This design was run with a modified .lib file in place of the original IHP SG13G2 PDK's. Gate delays, capacitances and power were changed (see the excerpt below), so these are not the results of the original IHP SG13G2. The PDK's .lef, .gds and wire RC files are unchanged.

$ cat src/rtl/diagnostics_spi.sv
// rtl/diagnostics_spi.sv - SPI-slave diagnostics controller: halt/run, RAM read/write, VRAM dump (DIAG_VRAM_EN), config select
module diagnostics_spi #(
    parameter int ADDR_W      = 16,
    parameter int CONFIG_W    = 5,
    parameter int VRAM_AW     = 11,
    parameter int SYNC_STAGES = 2
) (
    input  logic                clk,
    input  logic                reset,
    input  logic                diag_spi_cs_in,
    input  logic                spi_clk_in,
    input  logic                spi_miso,
    output logic                diag_spi_out,
    output logic                halt,
    output logic [ADDR_W-1:0]   diag_ram_address,
    input  logic [7:0]          ram_dataout,
    output logic [7:0]          diag_ram_datain,
    output logic                diag_ram_we,
    output logic                diag_ram_cs,
    input  logic [CONFIG_W-1:0] configuration,
    output logic [VRAM_AW-1:0]  vram_read_address,
    input  logic [7:0]          vram_output,
    output logic                vram_read_clock,
    output logic [CONFIG_W-1:0] config_byte,
    input  logic [VRAM_AW-1:0]  vram_size
);

    typedef enum logic [3:0] {
        S_CMD, S_RD_HI, S_RD_LO, S_READ, S_WR_HI, S_WR_LO, S_WRITE,
        S_VRAM, S_SETCFG, S_GETCFG1, S_GETCFG2, S_IGNORE
    } state_t;

    state_t                 r_state, w_state_next;
    logic [SYNC_STAGES-1:0] r_sck_sync, r_cs_sync, r_mosi_sync;
    logic                   r_sck_prev;
    logic                   w_sck, w_cs_n, w_mosi, w_sck_rise, w_sck_fall, w_byte_done;
    logic [2:0]             r_bit_cnt;
    logic [6:0]             r_rx_shift;
    logic [7:0]             w_rx_byte;
    logic [7:0]             r_tx_shift, r_tx_next, w_tx_next;
    logic                   r_rd_pend;
    logic                   w_set_halt, w_clr_halt, w_addr_shift, w_ram_rd, w_ram_wr, w_set_cfg;
    logic                   w_vram_start, w_vram_next, w_vram_cap;
    logic [7:0]             w_vram_data;

    assign vram_read_clock = clk;
    assign w_sck       = r_sck_sync[SYNC_STAGES-1];
    assign w_cs_n      = r_cs_sync[SYNC_STAGES-1];
    assign w_mosi      = r_mosi_sync[SYNC_STAGES-1];
    assign w_sck_rise  = w_sck & ~r_sck_prev & ~w_cs_n;
    assign w_sck_fall  = ~w_sck & r_sck_prev & ~w_cs_n;
    assign w_byte_done = w_sck_rise && (r_bit_cnt == 3'd7);
    assign w_rx_byte   = {r_rx_shift, w_mosi};

    // Bring the asynchronous SPI pins into the clk domain; data shares the clock's latency so it stays aligned
    always_ff @(posedge clk) begin
        if (reset) begin
            r_sck_sync  <= '0;
            r_cs_sync   <= '1;
            r_mosi_sync <= '0;
            r_sck_prev  <= 1'b0;
        end else begin
            r_sck_sync  <= {r_sck_sync[SYNC_STAGES-2:0], spi_clk_in};
            r_cs_sync   <= {r_cs_sync[SYNC_STAGES-2:0], diag_spi_cs_in};
            r_mosi_sync <= {r_mosi_sync[SYNC_STAGES-2:0], spi_miso};
            r_sck_prev  <= w_sck;
        end
    end

    // Receive shifter and bit counter; chip-select high drops any partial byte
    always_ff @(posedge clk) begin
        if (reset || w_cs_n) begin
            r_bit_cnt  <= '0;
            r_rx_shift <= '0;
        end else if (w_sck_rise) begin
            r_bit_cnt  <= r_bit_cnt + 3'd1;
            r_rx_shift <= {r_rx_shift[5:0], w_mosi};
        end
    end

    // Protocol state register
    always_ff @(posedge clk) begin
        if (reset) r_state <= S_CMD;
        else       r_state <= w_state_next;
    end

    // Decode each completed byte into a next state, side-effect strobes and the following response byte
    always_comb begin
        w_state_next = r_state;
        w_set_halt   = 1'b0;
        w_clr_halt   = 1'b0;
        w_addr_shift = 1'b0;
        w_ram_rd     = 1'b0;
        w_ram_wr     = 1'b0;
        w_set_cfg    = 1'b0;
        w_vram_start = 1'b0;
        w_vram_next  = 1'b0;
        w_tx_next    = 8'h00;
        if (w_cs_n) begin
            w_state_next = S_CMD;
        end else if (w_byte_done) begin
            case (r_state)
                S_CMD: begin
                    case (w_rx_byte)
                        8'h01: begin w_set_halt = 1'b1; w_state_next = S_IGNORE; end
                        8'h02: begin w_clr_halt = 1'b1; w_state_next = S_IGNORE; end
                        8'h03: w_state_next = S_RD_HI;
                        8'h04: w_state_next = S_WR_HI;
`ifdef DIAG_VRAM_EN
                        8'h05: begin w_vram_start = 1'b1; w_state_next = S_VRAM; end
`endif
                        8'h06: w_state_next = S_SETCFG;
                        8'h07: begin w_tx_next = 8'(configuration); w_state_next = S_GETCFG1; end
                        default: w_state_next = S_IGNORE;
                    endcase
                end
                S_RD_HI:   begin w_addr_shift = 1'b1; w_state_next = S_RD_LO; end
                S_RD_LO:   begin w_addr_shift = 1'b1; w_ram_rd = 1'b1; w_tx_next = 8'hFF; w_state_next = S_READ; end
                S_READ:    begin w_ram_rd = 1'b1; w_tx_next = 8'hFF; end
                S_WR_HI:   begin w_addr_shift = 1'b1; w_state_next = S_WR_LO; end
                S_WR_LO:   begin w_addr_shift = 1'b1; w_state_next = S_WRITE; end
                S_WRITE:   w_ram_wr = 1'b1;
                S_VRAM:    w_vram_next = 1'b1;
                S_SETCFG:  begin w_set_cfg = 1'b1; w_state_next = S_IGNORE; end
                S_GETCFG1: begin w_tx_next = 8'(config_byte); w_state_next = S_GETCFG2; end
                S_GETCFG2: w_state_next = S_IGNORE;
                default:   w_state_next = S_IGNORE;
            endcase
        end
    end

    // Transmit shifter: a new byte is loaded on the first SCK fall after a byte boundary
    always_ff @(posedge clk) begin
        if (reset || w_cs_n) begin
            r_tx_shift   <= '0;
            diag_spi_out <= 1'b0;
        end else if (w_sck_fall) begin
            if (r_bit_cnt == 3'd0) begin
                diag_spi_out <= r_tx_next[7];
                r_tx_shift   <= {r_tx_next[6:0], 1'b0};
            end else begin
                diag_spi_out <= r_tx_shift[7];
                r_tx_shift   <= {r_tx_shift[6:0], 1'b0};
            end
        end
    end

    // Halt/config registers, single-clk RAM strobes with post-increment, and response-byte capture
    always_ff @(posedge clk) begin
        if (reset) begin
            halt             <= 1'b0;
            config_byte      <= configuration;
            diag_ram_cs      <= 1'b0;
            diag_ram_we      <= 1'b0;
            diag_ram_address <= '0;
            diag_ram_datain  <= '0;
            r_tx_next        <= '0;
            r_rd_pend        <= 1'b0;
        end else begin
            diag_ram_cs <= 1'b0;
            diag_ram_we <= 1'b0;
            r_rd_pend   <= diag_ram_cs & ~diag_ram_we;
            if (w_set_halt)      halt <= 1'b1;
            else if (w_clr_halt) halt <= 1'b0;
            if (w_set_cfg) config_byte <= w_rx_byte[CONFIG_W-1:0];
            if (w_addr_shift)     diag_ram_address <= {diag_ram_address[ADDR_W-9:0], w_rx_byte};
            else if (diag_ram_cs) diag_ram_address <= diag_ram_address + ADDR_W'(1);
            if (w_byte_done)     r_tx_next <= w_tx_next;
            else if (r_rd_pend)  r_tx_next <= ram_dataout;
            else if (w_vram_cap) r_tx_next <= w_vram_data;
            // Without halt the CPU owns the RAM: reads answer 0xFF, writes vanish
            if (halt && (w_ram_rd || w_ram_wr)) begin
                diag_ram_cs <= 1'b1;
                diag_ram_we <= w_ram_wr;
            end
            if (halt && w_ram_wr) diag_ram_datain <= w_rx_byte;
        end
    end

`ifdef DIAG_VRAM_EN
    logic [VRAM_AW-1:0] r_vram_addr;
    logic               r_vram_cap1, r_vram_cap2;

    // Address points at the next byte to send; its data is captured two clk after each byte boundary
    always_ff @(posedge clk) begin
        if (reset) begin
            r_vram_addr <= '0;
            r_vram_cap1 <= 1'b0;
            r_vram_cap2 <= 1'b0;
        end else begin
            r_vram_cap1 <= w_vram_start | w_vram_next;
            r_vram_cap2 <= r_vram_cap1;
            if (w_vram_start)
                r_vram_addr <= '0;
            else if (r_vram_cap2)
                r_vram_addr <= (r_vram_addr == vram_size - VRAM_AW'(1)) ? '0 : r_vram_addr + VRAM_AW'(1);
        end
    end

    assign vram_read_address = r_vram_addr;
    assign w_vram_cap        = r_vram_cap2;
    assign w_vram_data       = vram_output;
`else
    logic w_unused;
    assign vram_read_address = '0;
    assign w_vram_cap        = 1'b0;
    assign w_vram_data       = 8'h00;
    assign w_unused          = ^{vram_output, vram_size, w_vram_start, w_vram_next};
`endif

endmodule

$ cat config.mk
export PLATFORM = ihp-sg13g2
export DESIGN_NAME = diagnostics_spi
export DESIGN_NICKNAME = d
export VERILOG_FILES = /design/src/rtl/diagnostics_spi.sv
export SDC_FILE = /design/constraint.sdc
export NUM_CORES = 1
export LEC_CHECK = 0
export BUFFER_PORTS_ARGS = -buffer_cell sg13g2_buf_4
export CELL_PAD_IN_SITES_DETAIL_PLACEMENT = 0
export CELL_PAD_IN_SITES_GLOBAL_PLACEMENT = 1
export CORE_UTILIZATION = 47
export DETAILED_ROUTE_END_ITERATION = 10
export LIB_FILES = /design/modified/sg13g2_stdcell_typ_1p20V_25C.lib
export PLACE_DENSITY = 0.88
export SYNTH_ARGS = -nofsm -noshare
export SYNTH_HDL_FRONTEND = slang
export SYNTH_SLANG_ARGS = --single-unit
$ cat constraint.sdc
create_clock -name clk -period 2.3 [get_ports clk]
set_input_delay 0.23 -clock clk [delete_from_list [all_inputs] [get_ports clk]]
set_output_delay 0.23 -clock clk [all_outputs]
set_load 0.03 [all_outputs]
$ cat ihp-sg13g2_excerpts/config.mk
# Some lines of ihp-sg13g2/config.mk
# The design's config.mk overrides what is set with ?=.
export DONT_USE_CELLS += \
sg13g2_lgcp_1 \
sg13g2_sighold \
sg13g2_slgcp_1 \
sg13g2_dfrbp_2
export IO_PLACER_V ?= Metal2
export IO_PLACER_H ?= Metal3
export MIN_ROUTING_LAYER    ?= Metal2
export MAX_ROUTING_LAYER    ?= Metal5
$ cat ihp-sg13g2_excerpts/tech.lef
# Some lines of ihp-sg13g2/lef/sg13g2_tech.lef
LAYER Metal2
  TYPE ROUTING ;
  DIRECTION VERTICAL ;
  PITCH 0.48 ;
  WIDTH 0.20 ;
END Metal2
LAYER Metal3
  TYPE ROUTING ;
  DIRECTION HORIZONTAL ;
  PITCH 0.42 ;
  WIDTH 0.20 ;
END Metal3
LAYER Metal4
  TYPE ROUTING ;
  DIRECTION VERTICAL ;
  PITCH 0.48 ;
  WIDTH 0.20 ;
END Metal4
LAYER Metal5
  TYPE ROUTING ;
  DIRECTION HORIZONTAL ;
  PITCH 0.42 ;
  WIDTH 0.20 ;
END Metal5
# Some lines of ihp-sg13g2/lef/sg13g2_stdcell.lef
SITE CoreSite
  CLASS CORE ;
  SIZE 0.48 BY 3.78 ;
END CoreSite
$ cat ihp-sg13g2_excerpts/setRC.tcl
# Some lines of ihp-sg13g2/setRC.tcl
# Resistance in kohm and capacitance in pF, per um of wire. Final timing uses extracted values instead.
set_layer_rc -layer Metal2 -resistance 2.53519E-03 -capacitance 1.69121E-04
set_layer_rc -layer Metal3 -resistance 1.54329E-03 -capacitance 1.82832E-04
set_layer_rc -layer Metal4 -resistance 6.31424E-04 -capacitance 1.66454E-04
set_layer_rc -layer Metal5 -resistance 6.84051E-04 -capacitance 8.57431E-05
set_wire_rc -signal -resistance 2.07259E-03 -capacitance 1.73072E-04
set_wire_rc -clock -resistance 2.48603E-03 -capacitance 1.44812E-04
$ cat ihp-sg13g2_excerpts/modified/cells.lib
/* modified .lib: these are not the original PDK's values */
/* An excerpt, not the whole library; the values are the modified ones that the flow read. Cells:
   for some kinds of gate, the type with the most instances after synthesis of the first run. The
   tables are samples, cut to their first index points. Everything else is left out. */
/* /design/modified/sg13g2_stdcell_typ_1p20V_25C.lib (modified) */
library (sg13g2_stdcell_typ_1p20V_25C) {
  delay_model : table_lookup;
  capacitive_load_unit (1,pf);
  leakage_power_unit : "1pW";
  time_unit : "1ns";
  voltage_unit : "1V";
  input_threshold_pct_fall : 50;
  input_threshold_pct_rise : 50;
  nom_voltage : 1.2;
  output_threshold_pct_fall : 50;
  output_threshold_pct_rise : 50;
  slew_lower_threshold_pct_fall : 20;
  slew_lower_threshold_pct_rise : 20;
  slew_upper_threshold_pct_fall : 80;
  slew_upper_threshold_pct_rise : 80;
  power_lut_template (POWER_7x7ds1) {
    variable_1 : input_transition_time;
    variable_2 : total_output_net_capacitance;
  }
  lu_table_template (TIMING_DELAY_7x7ds1) {
    variable_1 : input_net_transition;
    variable_2 : total_output_net_capacitance;
  }
  power_lut_template (passive_POWER_7x1ds1) {
    variable_1 : input_transition_time;
  }
  cell (sg13g2_a21oi_1) {
    area : 9.072;
    cell_leakage_power : 243.836;
    pin (Y) {
      direction : "output";
      function : "!((A1*A2)+B1)";
      timing () {
        related_pin : "A1";
        timing_sense : negative_unate;
        timing_type : combinational;
        cell_rise (TIMING_DELAY_7x7ds1) {
          index_1 ("0.0186, 0.0966, 0.174");
          index_2 ("0.001, 0.0234, 0.039");
          values ( \
            "0.0548849, 0.209083, 0.314421", \
            "0.0849979, 0.24706, 0.352894", \
            "0.101482, 0.278989, 0.38617" \
          );
        }
      }
    }
    pin (A1) {
      direction : "input";
      capacitance : 0.00271253;
      rise_capacitance : 0.00268733;
      fall_capacitance : 0.00273773;
    }
    pin (A2) {
      direction : "input";
      capacitance : 0.00274454;
      rise_capacitance : 0.00278624;
      fall_capacitance : 0.00270284;
    }
    pin (B1) {
      direction : "input";
      capacitance : 0.00259046;
      rise_capacitance : 0.00265392;
      fall_capacitance : 0.00252701;
    }
  }
  cell (sg13g2_and2_1) {
    area : 9.072;
    cell_leakage_power : 232.561;
    pin (X) {
      direction : "output";
      function : "(A*B)";
      timing () {
        related_pin : "A";
        timing_sense : positive_unate;
        timing_type : combinational;
        cell_rise (TIMING_DELAY_7x7ds1) {
          index_1 ("0.0186, 0.0966, 0.174");
          index_2 ("0.001, 0.0234");
          values ( \
            "0.0616567, 0.125626", \
            "0.0915931, 0.156468", \
            "0.111238, 0.176881" \
          );
        }
      }
    }
    pin (A) {
      direction : "input";
      capacitance : 0.00203405;
      rise_capacitance : 0.0020355;
      fall_capacitance : 0.00203259;
    }
    pin (B) {
      direction : "input";
      capacitance : 0.0020289;
      rise_capacitance : 0.0020716;
      fall_capacitance : 0.00198619;
    }
  }
  cell (sg13g2_buf_1) {
    area : 7.2576;
    cell_leakage_power : 130.174;
    pin (X) {
      direction : "output";
      function : "A";
      timing () {
        related_pin : "A";
        timing_sense : positive_unate;
        timing_type : combinational;
        cell_rise (TIMING_DELAY_7x7ds1) {
          index_1 ("0.0186, 0.0966, 0.174");
          index_2 ("0.001, 0.0234");
          values ( \
            "0.0422458, 0.0980178", \
            "0.0705282, 0.126844", \
            "0.0882198, 0.145162" \
          );
        }
      }
    }
    pin (A) {
      direction : "input";
      capacitance : 0.00199178;
      rise_capacitance : 0.0020176;
      fall_capacitance : 0.00196596;
    }
  }
  cell (sg13g2_dfrbpq_1) {
    area : 48.9888;
    cell_leakage_power : 837.246;
    pin (Q) {
      direction : "output";
      function : "IQ";
      timing () {
        related_pin : "CLK";
        timing_sense : non_unate;
        timing_type : rising_edge;
        cell_rise (TIMING_DELAY_7x7ds1) {
          index_1 ("0.0186, 0.0966, 0.174");
          index_2 ("0.001, 0.0234, 0.039");
          values ( \
            "0.131302, 0.186107, 0.222492", \
            "0.162862, 0.21815, 0.254633", \
            "0.184424, 0.23961, 0.276084" \
          );
        }
      }
    }
    pin (CLK) {
      direction : "input";
      capacitance : 0.00265889;
      rise_capacitance : 0.00285058;
      fall_capacitance : 0.00243526;
      internal_power () {
        rise_power (passive_POWER_7x1ds1) {
          index_1 ("0.0186, 0.0966, 0.174");
          values ( \
            "0.0111573, 0.0107671, 0.0107938" \
          );
        }
      }
    }
    pin (D) {
      direction : "input";
      capacitance : 0.00136284;
      rise_capacitance : 0.00135315;
      fall_capacitance : 0.00137253;
    }
    pin (RESET_B) {
      direction : "input";
      capacitance : 0.00488319;
      rise_capacitance : 0.00489273;
      fall_capacitance : 0.00487524;
    }
    ff (IQ,IQN) {
      clear : "RESET_B'";
      clocked_on : "CLK";
      next_state : "D";
    }
  }
  cell (sg13g2_inv_1) {
    area : 5.4432;
    cell_leakage_power : 68.6735;
    pin (Y) {
      direction : "output";
      function : "!(A)";
      timing () {
        related_pin : "A";
        timing_sense : negative_unate;
        timing_type : combinational;
        cell_rise (TIMING_DELAY_7x7ds1) {
          index_1 ("0.0186, 0.0966");
          index_2 ("0.001, 0.0234, 0.039");
          values ( \
            "0.0176856, 0.0730113, 0.110198", \
            "0.0342567, 0.109546, 0.148214" \
          );
        }
      }
    }
    pin (A) {
      direction : "input";
      capacitance : 0.00312552;
      rise_capacitance : 0.00318193;
      fall_capacitance : 0.00306912;
    }
  }
  cell (sg13g2_mux2_1) {
    area : 18.144;
    cell_leakage_power : 487.751;
    pin (X) {
      direction : "output";
      function : "(!S*A0)+(S*A1)";
      timing () {
        related_pin : "A0";
        timing_sense : positive_unate;
        timing_type : combinational;
        cell_rise (TIMING_DELAY_7x7ds1) {
          index_1 ("0.0186, 0.0966");
          index_2 ("0.001, 0.0234, 0.039");
          values ( \
            "0.118977, 0.225328, 0.292176", \
            "0.172459, 0.279311, 0.346305" \
          );
        }
      }
      internal_power () {
        related_pin : "S";
        rise_power (POWER_7x7ds1) {
          index_1 ("0.0186, 0.0966, 0.174");
          index_2 ("0.001, 0.0234, 0.039");
          values ( \
            "0.010166, 0.0105923, 0.0106231", \
            "0.0100637, 0.0104683, 0.0105337", \
            "0.0100287, 0.0103541, 0.0104231" \
          );
        }
      }
    }
    pin (A0) {
      direction : "input";
      capacitance : 0.00230786;
      rise_capacitance : 0.0023431;
      fall_capacitance : 0.00227261;
    }
    pin (A1) {
      direction : "input";
      capacitance : 0.00239423;
      rise_capacitance : 0.00242933;
      fall_capacitance : 0.00235913;
    }
    pin (S) {
      direction : "input";
      capacitance : 0.00419176;
      rise_capacitance : 0.00423017;
      fall_capacitance : 0.00415334;
    }
  }
  cell (sg13g2_nand2_1) {
    area : 7.2576;
    cell_leakage_power : 135.68;
    pin (Y) {
      direction : "output";
      function : "!(A*B)";
      timing () {
        related_pin : "A";
        timing_sense : negative_unate;
        timing_type : combinational;
        cell_rise (TIMING_DELAY_7x7ds1) {
          index_1 ("0.0186, 0.0966");
          index_2 ("0.001, 0.0234, 0.039");
          values ( \
            "0.0195375, 0.0746999, 0.111883", \
            "0.0375868, 0.111381, 0.14989" \
          );
        }
      }
    }
    pin (A) {
      direction : "input";
      capacitance : 0.00239532;
      rise_capacitance : 0.00242994;
      fall_capacitance : 0.0023607;
    }
    pin (B) {
      direction : "input";
      capacitance : 0.00247184;
      rise_capacitance : 0.0025697;
      fall_capacitance : 0.00237397;
    }
  }
  cell (sg13g2_nor2_1) {
    area : 7.2576;
    cell_leakage_power : 115.264;
    pin (Y) {
      direction : "output";
      function : "!(A+B)";
      timing () {
        related_pin : "A";
        timing_sense : negative_unate;
        timing_type : combinational;
        cell_rise (TIMING_DELAY_7x7ds1) {
          index_1 ("0.0186, 0.0966");
          index_2 ("0.001, 0.0234, 0.039");
          values ( \
            "0.0390115, 0.160813, 0.244307", \
            "0.0610179, 0.189757, 0.273533" \
          );
        }
      }
      internal_power () {
        related_pin : "B";
        rise_power (POWER_7x7ds1) {
          index_1 ("0.0186, 0.0966");
          index_2 ("0.001, 0.0234, 0.039");
          values ( \
            "0.00156733, 0.00186049, 0.00186224", \
            "0.0015088, 0.00168276, 0.00170768" \
          );
        }
      }
    }
    pin (A) {
      direction : "input";
      capacitance : 0.00237173;
      rise_capacitance : 0.0023495;
      fall_capacitance : 0.00239396;
    }
    pin (B) {
      direction : "input";
      capacitance : 0.00227687;
      rise_capacitance : 0.00233436;
      fall_capacitance : 0.00221937;
    }
  }
  cell (sg13g2_o21ai_1) {
    area : 9.072;
    cell_leakage_power : 252.014;
    pin (Y) {
      direction : "output";
      function : "!((A1+A2)*B1)";
      timing () {
        related_pin : "A1";
        timing_sense : negative_unate;
        timing_type : combinational;
        cell_rise (TIMING_DELAY_7x7ds1) {
          index_1 ("0.0186, 0.0966, 0.174");
          index_2 ("0.001, 0.0234, 0.039");
          values ( \
            "0.062831, 0.210209, 0.311125", \
            "0.0896274, 0.24067, 0.341852", \
            "0.107051, 0.266739, 0.368291" \
          );
        }
      }
    }
    pin (A1) {
      direction : "input";
      capacitance : 0.00367499;
      rise_capacitance : 0.00377596;
      fall_capacitance : 0.00357402;
    }
    pin (A2) {
      direction : "input";
      capacitance : 0.00364125;
      rise_capacitance : 0.00384502;
      fall_capacitance : 0.00343749;
    }
    pin (B1) {
      direction : "input";
      capacitance : 0.0034985;
      rise_capacitance : 0.00359659;
      fall_capacitance : 0.00340041;
    }
  }
  cell (sg13g2_or2_1) {
    area : 9.072;
    cell_leakage_power : 253.918;
    pin (X) {
      direction : "output";
      function : "(A+B)";
      timing () {
        related_pin : "A";
        timing_sense : positive_unate;
        timing_type : combinational;
        cell_rise (TIMING_DELAY_7x7ds1) {
          index_1 ("0.0186, 0.0966, 0.174");
          index_2 ("0.001, 0.0234, 0.039");
          values ( \
            "0.0721494, 0.156596, 0.212191", \
            "0.119719, 0.204836, 0.260498", \
            "0.150396, 0.236626, 0.292236" \
          );
        }
      }
    }
    pin (A) {
      direction : "input";
      capacitance : 0.0021725;
      rise_capacitance : 0.00216418;
      fall_capacitance : 0.00218081;
    }
    pin (B) {
      direction : "input";
      capacitance : 0.00202147;
      rise_capacitance : 0.00206708;
      fall_capacitance : 0.00197584;
    }
  }
  cell (sg13g2_tiehi) {
    area : 7.2576;
    cell_leakage_power : 109.745;
    pin (L_HI) {
      direction : "output";
      function : "1";
    }
  }
  cell (sg13g2_xnor2_1) {
    area : 14.5152;
    cell_leakage_power : 288.255;
    pin (Y) {
      direction : "output";
      function : "!(A^B)";
      timing () {
        related_pin : "A";
        timing_sense : non_unate;
        timing_type : combinational;
        cell_rise (TIMING_DELAY_7x7ds1) {
          index_1 ("0.0186, 0.0966");
          index_2 ("0.001, 0.0234");
          values ( \
            "0.0592917, 0.203192", \
            "0.0893122, 0.238255" \
          );
        }
      }
    }
    pin (A) {
      direction : "input";
      capacitance : 0.00505961;
      rise_capacitance : 0.00508948;
      fall_capacitance : 0.00502974;
    }
    pin (B) {
      direction : "input";
      capacitance : 0.00457948;
      rise_capacitance : 0.00459865;
      fall_capacitance : 0.00456031;
    }
  }
}
Results with the modified .lib:
* After elaboration in Yosys (flattened, before gate mapping) *
Index checks and enable logic that the tools add are counted.

word-level totals
  output and inout port bits = 45
  word-level logic and storage cells = 99
  register bits = 71
  bits of input ports = 37

operators by class
  multiplexer cells = 36
  bitwise gates (word level) = 11
  add/subtract/negate cells = 2
  reduce and logical (&&, ||, !) cells = 17
  eq/ne operators = 16

operators with widths
  cell                                                             number
  16-bit two-way mux                                               2
  8-bit two-way mux                                                4
  4-bit one-hot mux with 7 select lines                            1
  8-bit by 3-bit == test with 1-bit output, second input constant  3
  1-bit two-way mux                                                24
  8-bit one-hot mux with 3 select lines                            1
  16-bit by 1-bit adder with 16-bit output, second input constant  1
  4-bit by 3-bit == test with 1-bit output, second input constant  4
  8-bit by 2-bit == test with 1-bit output, second input constant  2
  4-bit one-hot mux with 4 select lines                            1
  5-bit two-way mux                                                3
  4-bit by 2-bit == test with 1-bit output, second input constant  2
  4-bit == test, second input constant                             2
  8-bit by 1-bit == test with 1-bit output, second input constant  1
  2-bit nonzero test                                               4
  1-bit inverter                                                   6
  2-bit OR reduction                                               3
  1-bit bitwise AND                                                5
  4-bit by 1-bit == test with 1-bit output, second input constant  1
  4-bit zero test                                                  1
  4-bit OR reduction                                               1
  3-bit by 1-bit adder with 3-bit output, second input constant    1
  3-bit == test, second input constant                             1
  1-bit logical AND                                                3
  other kinds (4)                                                  5

* Depth between registers and ports, before layout *
Gate-level depths: netlist of the first run.

  depth after elaboration = 10
  mapped depth = 8
  depth with buffers taken out = 5

* Cells and area after synthesis of the first run, for the excerpt's cell types *
instances and area
  cell type         number  total area (µm²)
  dfrbpq_1          70      3429.2
  nor2_1            44      319.3
  buf_1             33      239.5
  a21oi_1           30      272.2
  nand2_1           27      196.0
  mux2_1            26      471.7
  o21ai_1           26      235.9
  inv_1             14      76.2
  xnor2_1           9       130.6
  or2_1             9       81.6
  and2_1            6       54.4
  tiehi             1       7.3
  other types (18)  89      985.2
  all cells         384     6499.2

Results with the modified .lib:
==> results of run 1 <==
[power by group through the flow]
stage,registers [W],logic [W],clock network (W)
floorplan,0.00171,0.0000539,0.0000230
global placement,0.00170,0.0000903,0.0000316
detailed placement,0.00170,0.0000913,0.0000316
CTS,0.00169,0.0000915,0.000937
global route,0.00169,0.000103,0.00100
finish,0.00169,0.0000930,0.000919
[state kept, by name (all words and copies together) (netlist names), 2 cells and up]
| register | flops |
|---|---|
| r_mosi_sync | 2 |
| r_sck_sync | 2 |
| r_tx_next | 8 |
| diag_ram_datain | 8 |
| r_cs_sync | 2 |
| r_tx_shift | 7 |
| r_bit_cnt | 3 |
| diag_ram_address | 16 |
| r_state | 4 |
| config_byte | 5 |
| r_rx_shift | 7 |
[layout make-up]
class	instances	area, um2	share of cell area [%]
Sequential cell	70	3430	41.6
Tie cell	81	588	7.13
Multi-Input combinational cell	261	2700	32.7
Inverter	14	76.2	0.924
Clock buffer	33	581	7.04
Timing Repair Buffer	71	878	10.6
[kinds of logic (layout without fill, tap and decap cells)]
family	after synthesis	in the layout	synth area share, %
AO/OA/AOI/OAI	66	66	10.0
XOR/XNOR	18	18	4.02
buffers and inverters	51	118	5.50
flip-flops	70	70	52.8
multiplexers	26	26	7.26
other	2	81	0.223
AND/OR/NAND/NOR	151	151	20.2
[metrics by stage]
stage	power (W)	setup slack [ns]	instances
6_report	0.00270	0.617	530
3_3_place_gp	0.00182	0.729	498
5_1_grt	0.00279	0.526	530
3_5_place_dp	0.00182	0.696	498
2_1_floorplan	0.00178	0.823	463
4_1_cts	0.00271	0.600	530
[cell usage after synthesis (all sizes together), types with 9 or more instances]
| cell type | number | area share, % |
|---|---|---|
| dfrbpq | 70 | 53 |
| nor2 | 44 | 4.9 |
| buf | 37 | 4.3 |
| a21oi | 30 | 4.2 |
| nand2 | 27 | 3.0 |
| mux2 | 26 | 7.3 |
| o21ai | 26 | 3.6 |
| nor3 | 21 | 3.2 |
| inv | 14 | 1.2 |
| nand3 | 12 | 1.7 |
| nor2b | 10 | 1.5 |
| a221oi | 9 | 2.0 |
| or2 | 9 | 1.3 |
| xnor2 | 9 | 2.0 |
| xor2 | 9 | 2.0 |
[worst max-delay path, stage by stage]
cell and delay, ns:
buf_4 0.13, buf_8 0.10, buf_4 0.07
[worst max-delay path by stage]
stage,start,endpoint,slack [ns],depth (start not counted)
2_1_floorplan,clk,vram_read_clock,0.82,1
3_3_place_gp,r_sck_sync[1],diag_ram_datain[2],0.73,7
3_5_place_dp,r_sck_sync[1],diag_ram_datain[0],0.70,7
4_1_cts,clk,vram_read_clock,0.60,3
5_1_grt,r_sck_sync[1],diag_ram_datain[0],0.53,7
6_report,clk,vram_read_clock,0.62,3
[routing by layer]
metal,up-vias,global-route usage [%],share of wire (%)
Metal1,1554,-,-
Metal2,1243,18.1,55
Metal3,22,11.3,44
Metal4,0,0.0785,0.92
Metal5,-,0,0
==> metrics.csv, run 1 <==
metric;value;unit
status;complete, but fails checks;
violations;fanout limit;
drt-metal2-wl;6.26;mm
cts-htree-levels;4;
switching_share;15.8;%
die-area;23300;um2
ys_types;30;
reg2reg_slack;0.71;ns
maxSlewViolCount;0;
clock_latency;0.27;ns
fin_area;8250;um2
io_pins;82;
power_frac_comb;3.4;%
synth_seq_cells;70;
totalWireLength;11.5;mm
layout-drive-gt1-share;15.3;%
intPower;0.00227;W
via_count;2819;
syn_inst;384;
area_growth_syn_to_layout;26.9;%
worst_slew_pin_slew;0.317;ns
ys_seq_area_share;52.8;%
synth_flop_cell;dfrbpq_1;
grt_pass1_vias;3012;
relSlewSlack;87.4;%
pwr-share-clk;34.1;%
die_height;153;um
r2r_start;r_sck_sync[1];
cp.required;2.07;ns
nets;554;
reg2reg_depth;7;
crit_type;clock port to primary output;
setup_violations;0;
gp_congestion;0.486;
fin_skew;0.00391;ns
cap_viol_max_count;0;
rows;30;
power_density;327;nW/um2
gr-total-overflow;0;
final_cell_mix;dfrbpq_1 (70), tiehi (70), buf_4 (61);
whs_endpoint;r_mosi_sync[0];
worst_hold_slack;0.0885;ns
reg2reg_to;diag_ram_datain[0];
n_fill_cell;714;
vdd_drop_max;13.1;mV
antenna_left;0;
hold_buffers;0;
grt_pass1_wl;19.1;mm
seq_power_share;62.5;%
wire_per_inst;21.6;um
hpwl;8.86;mm
clk_pin_slew;0.03;ns
initialDrtViolationCount;134;
core;13300;um2
synth.cell_area;6500;um2
die_x;153;um
wl_metal3;5.10;mm
cts_made_buffers;17;
grt_use_total;7.17;%
cts_tree;done;
crit_path_start_kind;clock port;
rsz0062_at_grt;false;
grt_start_max_net_pins;17;
min_from;reset;
cts-root-buf;buf_4;
placed_cell_area;7680;um2
post_synth.cell_area_avg;16.9;um2
cts_resized;0;
p_leak;633;nW
yosysWarningCount;1;
vias_per_cell;5.32;
postCtsSetupRepairBufs;0;
dr_wl_metal4;105;um
min_path_cells;2;
cp-end-kind;primary output;
fin_util;62.1;%
drv_fanout;1;
clock_path_buffers;2;
start_util;48.9;%
antenna_found_initial;0;
antenna_cells;0;
finalSetupTns;0;ns
hold_viol;0;
hold_class;input port to register;
firstDrtPassIters;4;
arrival;1.45;ns
port_buffers;51;
drc;0;
crit_fanout;16;
tap_cells;0;
p_switching;0.000425;W
Power figures use the tool's default switching activity.
==> run 2: changes to the inputs <==
--- a/config.mk
+++ b/config.mk
@@ -8,10 +8,10 @@
 export BUFFER_PORTS_ARGS = -buffer_cell sg13g2_buf_4
 export CELL_PAD_IN_SITES_DETAIL_PLACEMENT = 0
 export CELL_PAD_IN_SITES_GLOBAL_PLACEMENT = 1
-export CORE_UTILIZATION = 47
+export CORE_UTILIZATION = 39
 export DETAILED_ROUTE_END_ITERATION = 10
 export LIB_FILES = /design/modified/sg13g2_stdcell_typ_1p20V_25C.lib
-export PLACE_DENSITY = 0.88
+export PLACE_DENSITY = 0.78
 export SYNTH_ARGS = -nofsm -noshare
 export SYNTH_HDL_FRONTEND = slang
 export SYNTH_SLANG_ARGS = --single-unit
==> constraint.sdc (replaced) <==
create_clock -name clk -period 1.45 [get_ports clk]
set_input_delay 0.145 -clock clk [delete_from_list [all_inputs] [get_ports clk]]
set_output_delay 0.145 -clock clk [all_outputs]
set_load 0.03 [all_outputs]
Results with the modified .lib:
==> metrics.csv, run 2 (synthesis results as in run 1) <==
metric;value;unit;change
placed_cells;502;;+0.80%
largestRegisters;diag_ram_address x16, diag_ram_datain x8, r_tx_next x8;;
power_frac_comb;3.6;%;+0.2 points
min_path_cells;2;;unchanged
start_util;40.5;%;-8.4 points
fin_cells;537;;+1.3%
grt_start_max_net_pins;17;;unchanged
grt_pass1_vias;2988;;-0.80%
dr_wl_metal4;83;um;-21%
power_density;513;nW/um2;+57%
status;complete, but fails checks;;
reg2reg_depth;6;;-1
setup_violations;0;;unchanged
rsz0062_at_grt;false;;
arrival;1.37;ns;-0.08 ns
drc;0;;unchanged
wire_per_inst;22.1;um;+2.3%
worst_slew_pin_slew;0.325;ns;+0.00863 ns
crit_fanout;8;;-8
cap_viol_max_count;0;;unchanged
hold_class;input port to register;;
die_height;164;um;+7.5%
grt_use_total;6.33;%;-0.83 points
p_leak;953;nW;+51%
area_growth_syn_to_layout;28.6;%;
tap_cells;0;;unchanged
period_share;83.9;%;
layout-drive-gt1-share;16.2;%;+0.92 points
hpwl;9.22;mm;+4.0%
die_x;164;um;+7.5%
switching_share;15.8;%;+0.085 points
cts_resized;0;;unchanged
antenna_cells;0;;unchanged
grt_pass1_wl;19.2;mm;+0.38%
cp-end-kind;register;;
rows;33;;+10%
fin_skew;0.00827;ns;+0.00436 ns
top_register;diag_ram_address;;
firstDrtPassIters;4;;unchanged
crit_path_start_kind;register;;
core;16000;um2;+21%
maxSlewViolCount;0;;unchanged
cp.required;1.60;ns;-0.47 ns
final_cell_mix;dfrbpq_1 (70), tiehi (70), buf_4 (64);;
vdd_drop_max;3.55;mV;-73%
gr-total-overflow;0;;unchanged
via_count;2843;;+0.85%
violations;fanout limit;;
crit_type;register to register;;
drt-metal2-wl;6.56;mm;+4.7%
totalWireLength;11.9;mm;+3.6%
antenna_found_initial;0;;unchanged
gp_congestion;0.455;;-6.5%
io_pins;82;;unchanged
clk_pin_slew;0.03;ns;about the same
drv_fanout;1;;unchanged
cts-htree-levels;4;;unchanged
vias_per_cell;5.29;;-0.46%
finalSetupTns;0;ns;unchanged
intPower;0.00361;W;+59%
fin_crit;1.22;ns;
n_fill_cell;915;;+28%
initialDrtViolationCount;158;;+18%
cts-root-buf;buf_4;;
pwr-share-clk;34.1;%;about the same
p_switching;0.000679;W;+60%
hold_viol;0;;unchanged
relSlewSlack;87.0;%;-0.34 points
cts_made_buffers;17;;unchanged
clock_latency;0.26;ns;about the same
port_buffers;51;;unchanged
max_freq;822;MHz;
largest_register_ffs;16;;unchanged
cts_tree;done;;
clock_path_buffers;2;;unchanged
wl_metal3;5.24;mm;+2.8%
seq_power_share;62.4;%;about the same
antenna_left;0;;unchanged
die-area;26900;um2;+16%
nets;561;;+1.3%
[run 2: metrics by stage]
step / total power (W) / hold WS (ns) / util [%] / setup slack, ns / instance area [um2]
floorplan: 0.00283 / 0.209 / - / 0.374 / 7070
global placement: 0.00289 / 0.210 / 48.3 / 0.147 / 7750
detailed placement: 0.00289 / 0.214 / 48.3 / 0.110 / 7750
CTS: 0.00432 / 0.00151 / 51.8 / 0.102 / 8310
global route: 0.00443 / 0.000792 / 52.1 / 0.106 / 8360
finish: 0.00429 / 0.0203 / 52.1 / 0.233 / 8360
[run 2: critical path: stages (launching register included)]
cell and delay, ns:
dfrbpq_1 0.17, nor2b_2 0.12, and4_1 0.25, nand3_1 0.27, buf_2 0.15, o21ai_1 0.09, a21oi_1 0.05
[run 2: layer usage]
metal,share of wire [%],track usage [%],vias to the layer above
Metal1,-,-,1569
Metal2,55,16.0,1250
Metal3,44,10.0,24
Metal4,0.70,0,0
Metal5,0,0,-
[run 2: power groups by stage]
stage / Clock (W) / Combinational [W] / Sequential [W]
finish: 0.00146 / 0.000153 / 0.00267
global route: 0.00159 / 0.000169 / 0.00267
CTS: 0.00150 / 0.000147 / 0.00267
detailed placement: 0.0000501 / 0.000147 / 0.00270
global placement: 0.0000501 / 0.000146 / 0.00270
floorplan: 0.0000365 / 0.0000854 / 0.00271
[run 2: area by class of cell]
cell class | instances | area, um2 | share of cell area, %
sequential | 70 | 3430 | 41.0
multi-input combinational | 261 | 2700 | 32.3
timing repair buffer | 78 | 989 | 11.8
tie | 81 | 588 | 7.03
clock buffer | 33 | 581 | 6.94
inverter | 14 | 76.2 | 0.911
[run 2: final timing paths]
kind / startpoint / endpoint / slack (ns)
min reg2reg: r_sck_sync[0] / r_sck_sync[1] / 0.22
max reg2reg: r_bit_cnt[1] / diag_ram_address[5] / 0.23
min: reset / r_mosi_sync[0] / 0.02
max: r_bit_cnt[1] / diag_ram_address[5] / 0.23
[run 2: what timing repair did]
action                                  in CTS  in global routing
setup buffers                                0                  1
endpoints found under the hold margin        0                  2
endpoints found under the setup margin       0                  1
hold buffers                                 0                  2
==> run 3: changes to the inputs <==
==> constraint.sdc (replaced) <==
create_clock -name clk -period 1.1 [get_ports clk]
set_input_delay 0.11 -clock clk [delete_from_list [all_inputs] [get_ports clk]]
set_output_delay 0.11 -clock clk [all_outputs]
set_load 0.03 [all_outputs]
Results with the modified .lib:
==> metrics.csv, run 3 (synthesis results as in run 1) <==
metric;value;unit;change
status;complete, but fails checks;;
violations;fanout limit, setup timing;;
power_frac_comb;3.7;%;about the same
post-place-ws;-0.0531;ns;-0.163 ns
totalWireLength;12.6;mm;+6.3%
grt_pass1_vias;3151;;+5.5%
cap_viol_max_count;0;;unchanged
io_pins;82;;unchanged
hold_viol;0;;unchanged
core;16000;um2;unchanged
drt-metal2-wl;7.09;mm;+8.1%
seq_power_share;62.2;%;-0.2 points
cts_made_buffers;17;;unchanged
antenna_cells;0;;unchanged
timing.final.ws_setup;-0.0411;ns;-0.274 ns
tap_cells;0;;unchanged
n_fill_cell;902;;-1.4%
wl_metal3;5.32;mm;+1.5%
layout-drive-gt1-share;18.7;%;+2.5 points
grt_use_total;6.58;%;+0.24 points
relSlewSlack;90.4;%;+3.4 points
die_height;164;um;unchanged
rows;33;;unchanged
gr-total-overflow;0;;unchanged
fin_skew;0.0100;ns;+0.00177 ns
finalSetupTns;-0.276;ns;-0.276 ns
drc;0;;unchanged
wire_per_inst;22.1;um;-0.21%
cts-htree-levels;4;;unchanged
fin_crit;1.14;ns;-0.0758 ns
crit_type;register to register;;
period_share;104;%;+20 points
p_leak;917;nW;-3.7%
clock_latency;0.26;ns;about the same
die-area;26900;um2;unchanged
vdd_drop_max;4.14;mV;+17%
fin_util;54.3;%;+2.2 points
arrival;1.30;ns;-0.07 ns
grt_start_max_net_pins;17;;unchanged
startpoint;r_sck_sync[1];;
die_x;164;um;unchanged
dr_wl_metal4;216;um;+160%
drv_fanout;1;;unchanged
hpwl;9.73;mm;+5.6%
crit_fanout;5;;-3
max_freq;876;MHz;+6.6%
grt_pass1_wl;20.1;mm;+4.5%
clock_path_buffers;2;;unchanged
nets;596;;+6.2%
hold_class;input port to register;;
cp.required;1.26;ns;-0.34 ns
antenna_left;0;;unchanged
intPower;0.00476;W;+32%
largest_register_ffs;16;;unchanged
final_cell_mix;dfrbpq_1 (70), tiehi (70), buf_4 (62);;
cts_tree;done;;
port_buffers;51;;unchanged
rsz0062_at_grt;true;;
largestRegisters;diag_ram_address x16, diag_ram_datain x8, r_tx_next x8;;
r2r_start;r_sck_sync[1];;
firstDrtPassIters;4;;unchanged
cp-end-kind;register;;
gp_congestion;0.454;;about the same
vias_per_cell;5.17;;-2.3%
start_util;40.5;%;unchanged
worst_slew_pin_slew;0.240;ns;-0.0855 ns
area_growth_syn_to_layout;34.1;%;
antenna_found_initial;0;;unchanged
via_count;2958;;+4.0%
pwr-share-clk;34.2;%;about the same
switching_share;16.1;%;+0.24 points
initialDrtViolationCount;132;;-16%
power_density;650;nW/um2;+27%
setup_violations;13;;+13
multi_input_area;2750;um2;+2.0%
top_register;diag_ram_address;;
cts-root-buf;buf_4;;
crit_path_start_kind;register;;
p_switching;0.000912;W;+34%
clk_pin_slew;0.03;ns;about the same
seq_area;3430;um2;unchanged
min_from;diag_spi_cs_in;;
maxSlewViolCount;0;;unchanged
run 3: stage by stage:
step | total power, W | instances | hold slack [ns] | area (um2)
after floorplan | 0.00373 | 463 | 0.190 | 7070
after global placement | 0.00381 | 533 | 0.182 | 7960
after detailed placement | 0.00382 | 533 | 0.182 | 7960
after CTS | 0.00571 | 570 | 0.0152 | 8590
after global routing | 0.00585 | 572 | 0.00830 | 8720
final | 0.00567 | 572 | 0.0273 | 8720
run 3: worst max-delay path, cell delays in order (launching register included):
cell,delay (ns)
dfrbpq_1,0.15
nor2b_2,0.09
and4_1,0.18
buf_1,0.07
nand3_1,0.05
buf_2,0.10
mux2_1,0.21
mux2_1,0.19
run 3: worst paths after layout:
path	to	slack (ns)	cells past startpoint
max	config_byte[0]	-0.04	7
min	r_cs_sync[0]	0.03	2
max reg2reg	config_byte[0]	-0.04	7
min reg2reg	r_mosi_sync[1]	0.21	1
run 3: routing by layer:
metal	share of wire, %	GRT usage [%]	vias to the layer above
Metal4	1.7	0.153	0
Metal1	-	-	1638
Metal2	56	16.8	1286
Metal5	0	0	-
Metal3	42	10.1	34
run 3: area by class of cell:
class / count / share of cell area [%]
inverter: 14 / 0.874
clock buffer: 33 / 6.66
tie: 81 / 6.74
multi-input combinational: 261 / 31.6
timing repair buffer: 113 / 14.8
sequential: 70 / 39.3
run 3: power by group through the flow:
stage | sequential [W] | combinational, W | clock (W)
after floorplan | 0.00357 | 0.000113 | 0.0000481
after global placement | 0.00355 | 0.000194 | 0.0000661
after detailed placement | 0.00355 | 0.000197 | 0.0000661
after CTS | 0.00352 | 0.000202 | 0.00199
after global routing | 0.00352 | 0.000230 | 0.00210
final | 0.00352 | 0.000209 | 0.00194
run 3: timing repair:
| action | CTS | global route |
|---|---|---|
| resized for setup | 4 | 18 |
| cloned | 0 | 0 |
| hold buffers | 2 | 0 |
| pin swaps | 4 | 6 |
| setup buffers | 3 | 4 |
| hold endpoints to repair | 2 | 0 |
| endpoints found under the setup margin | 9 | 37 |
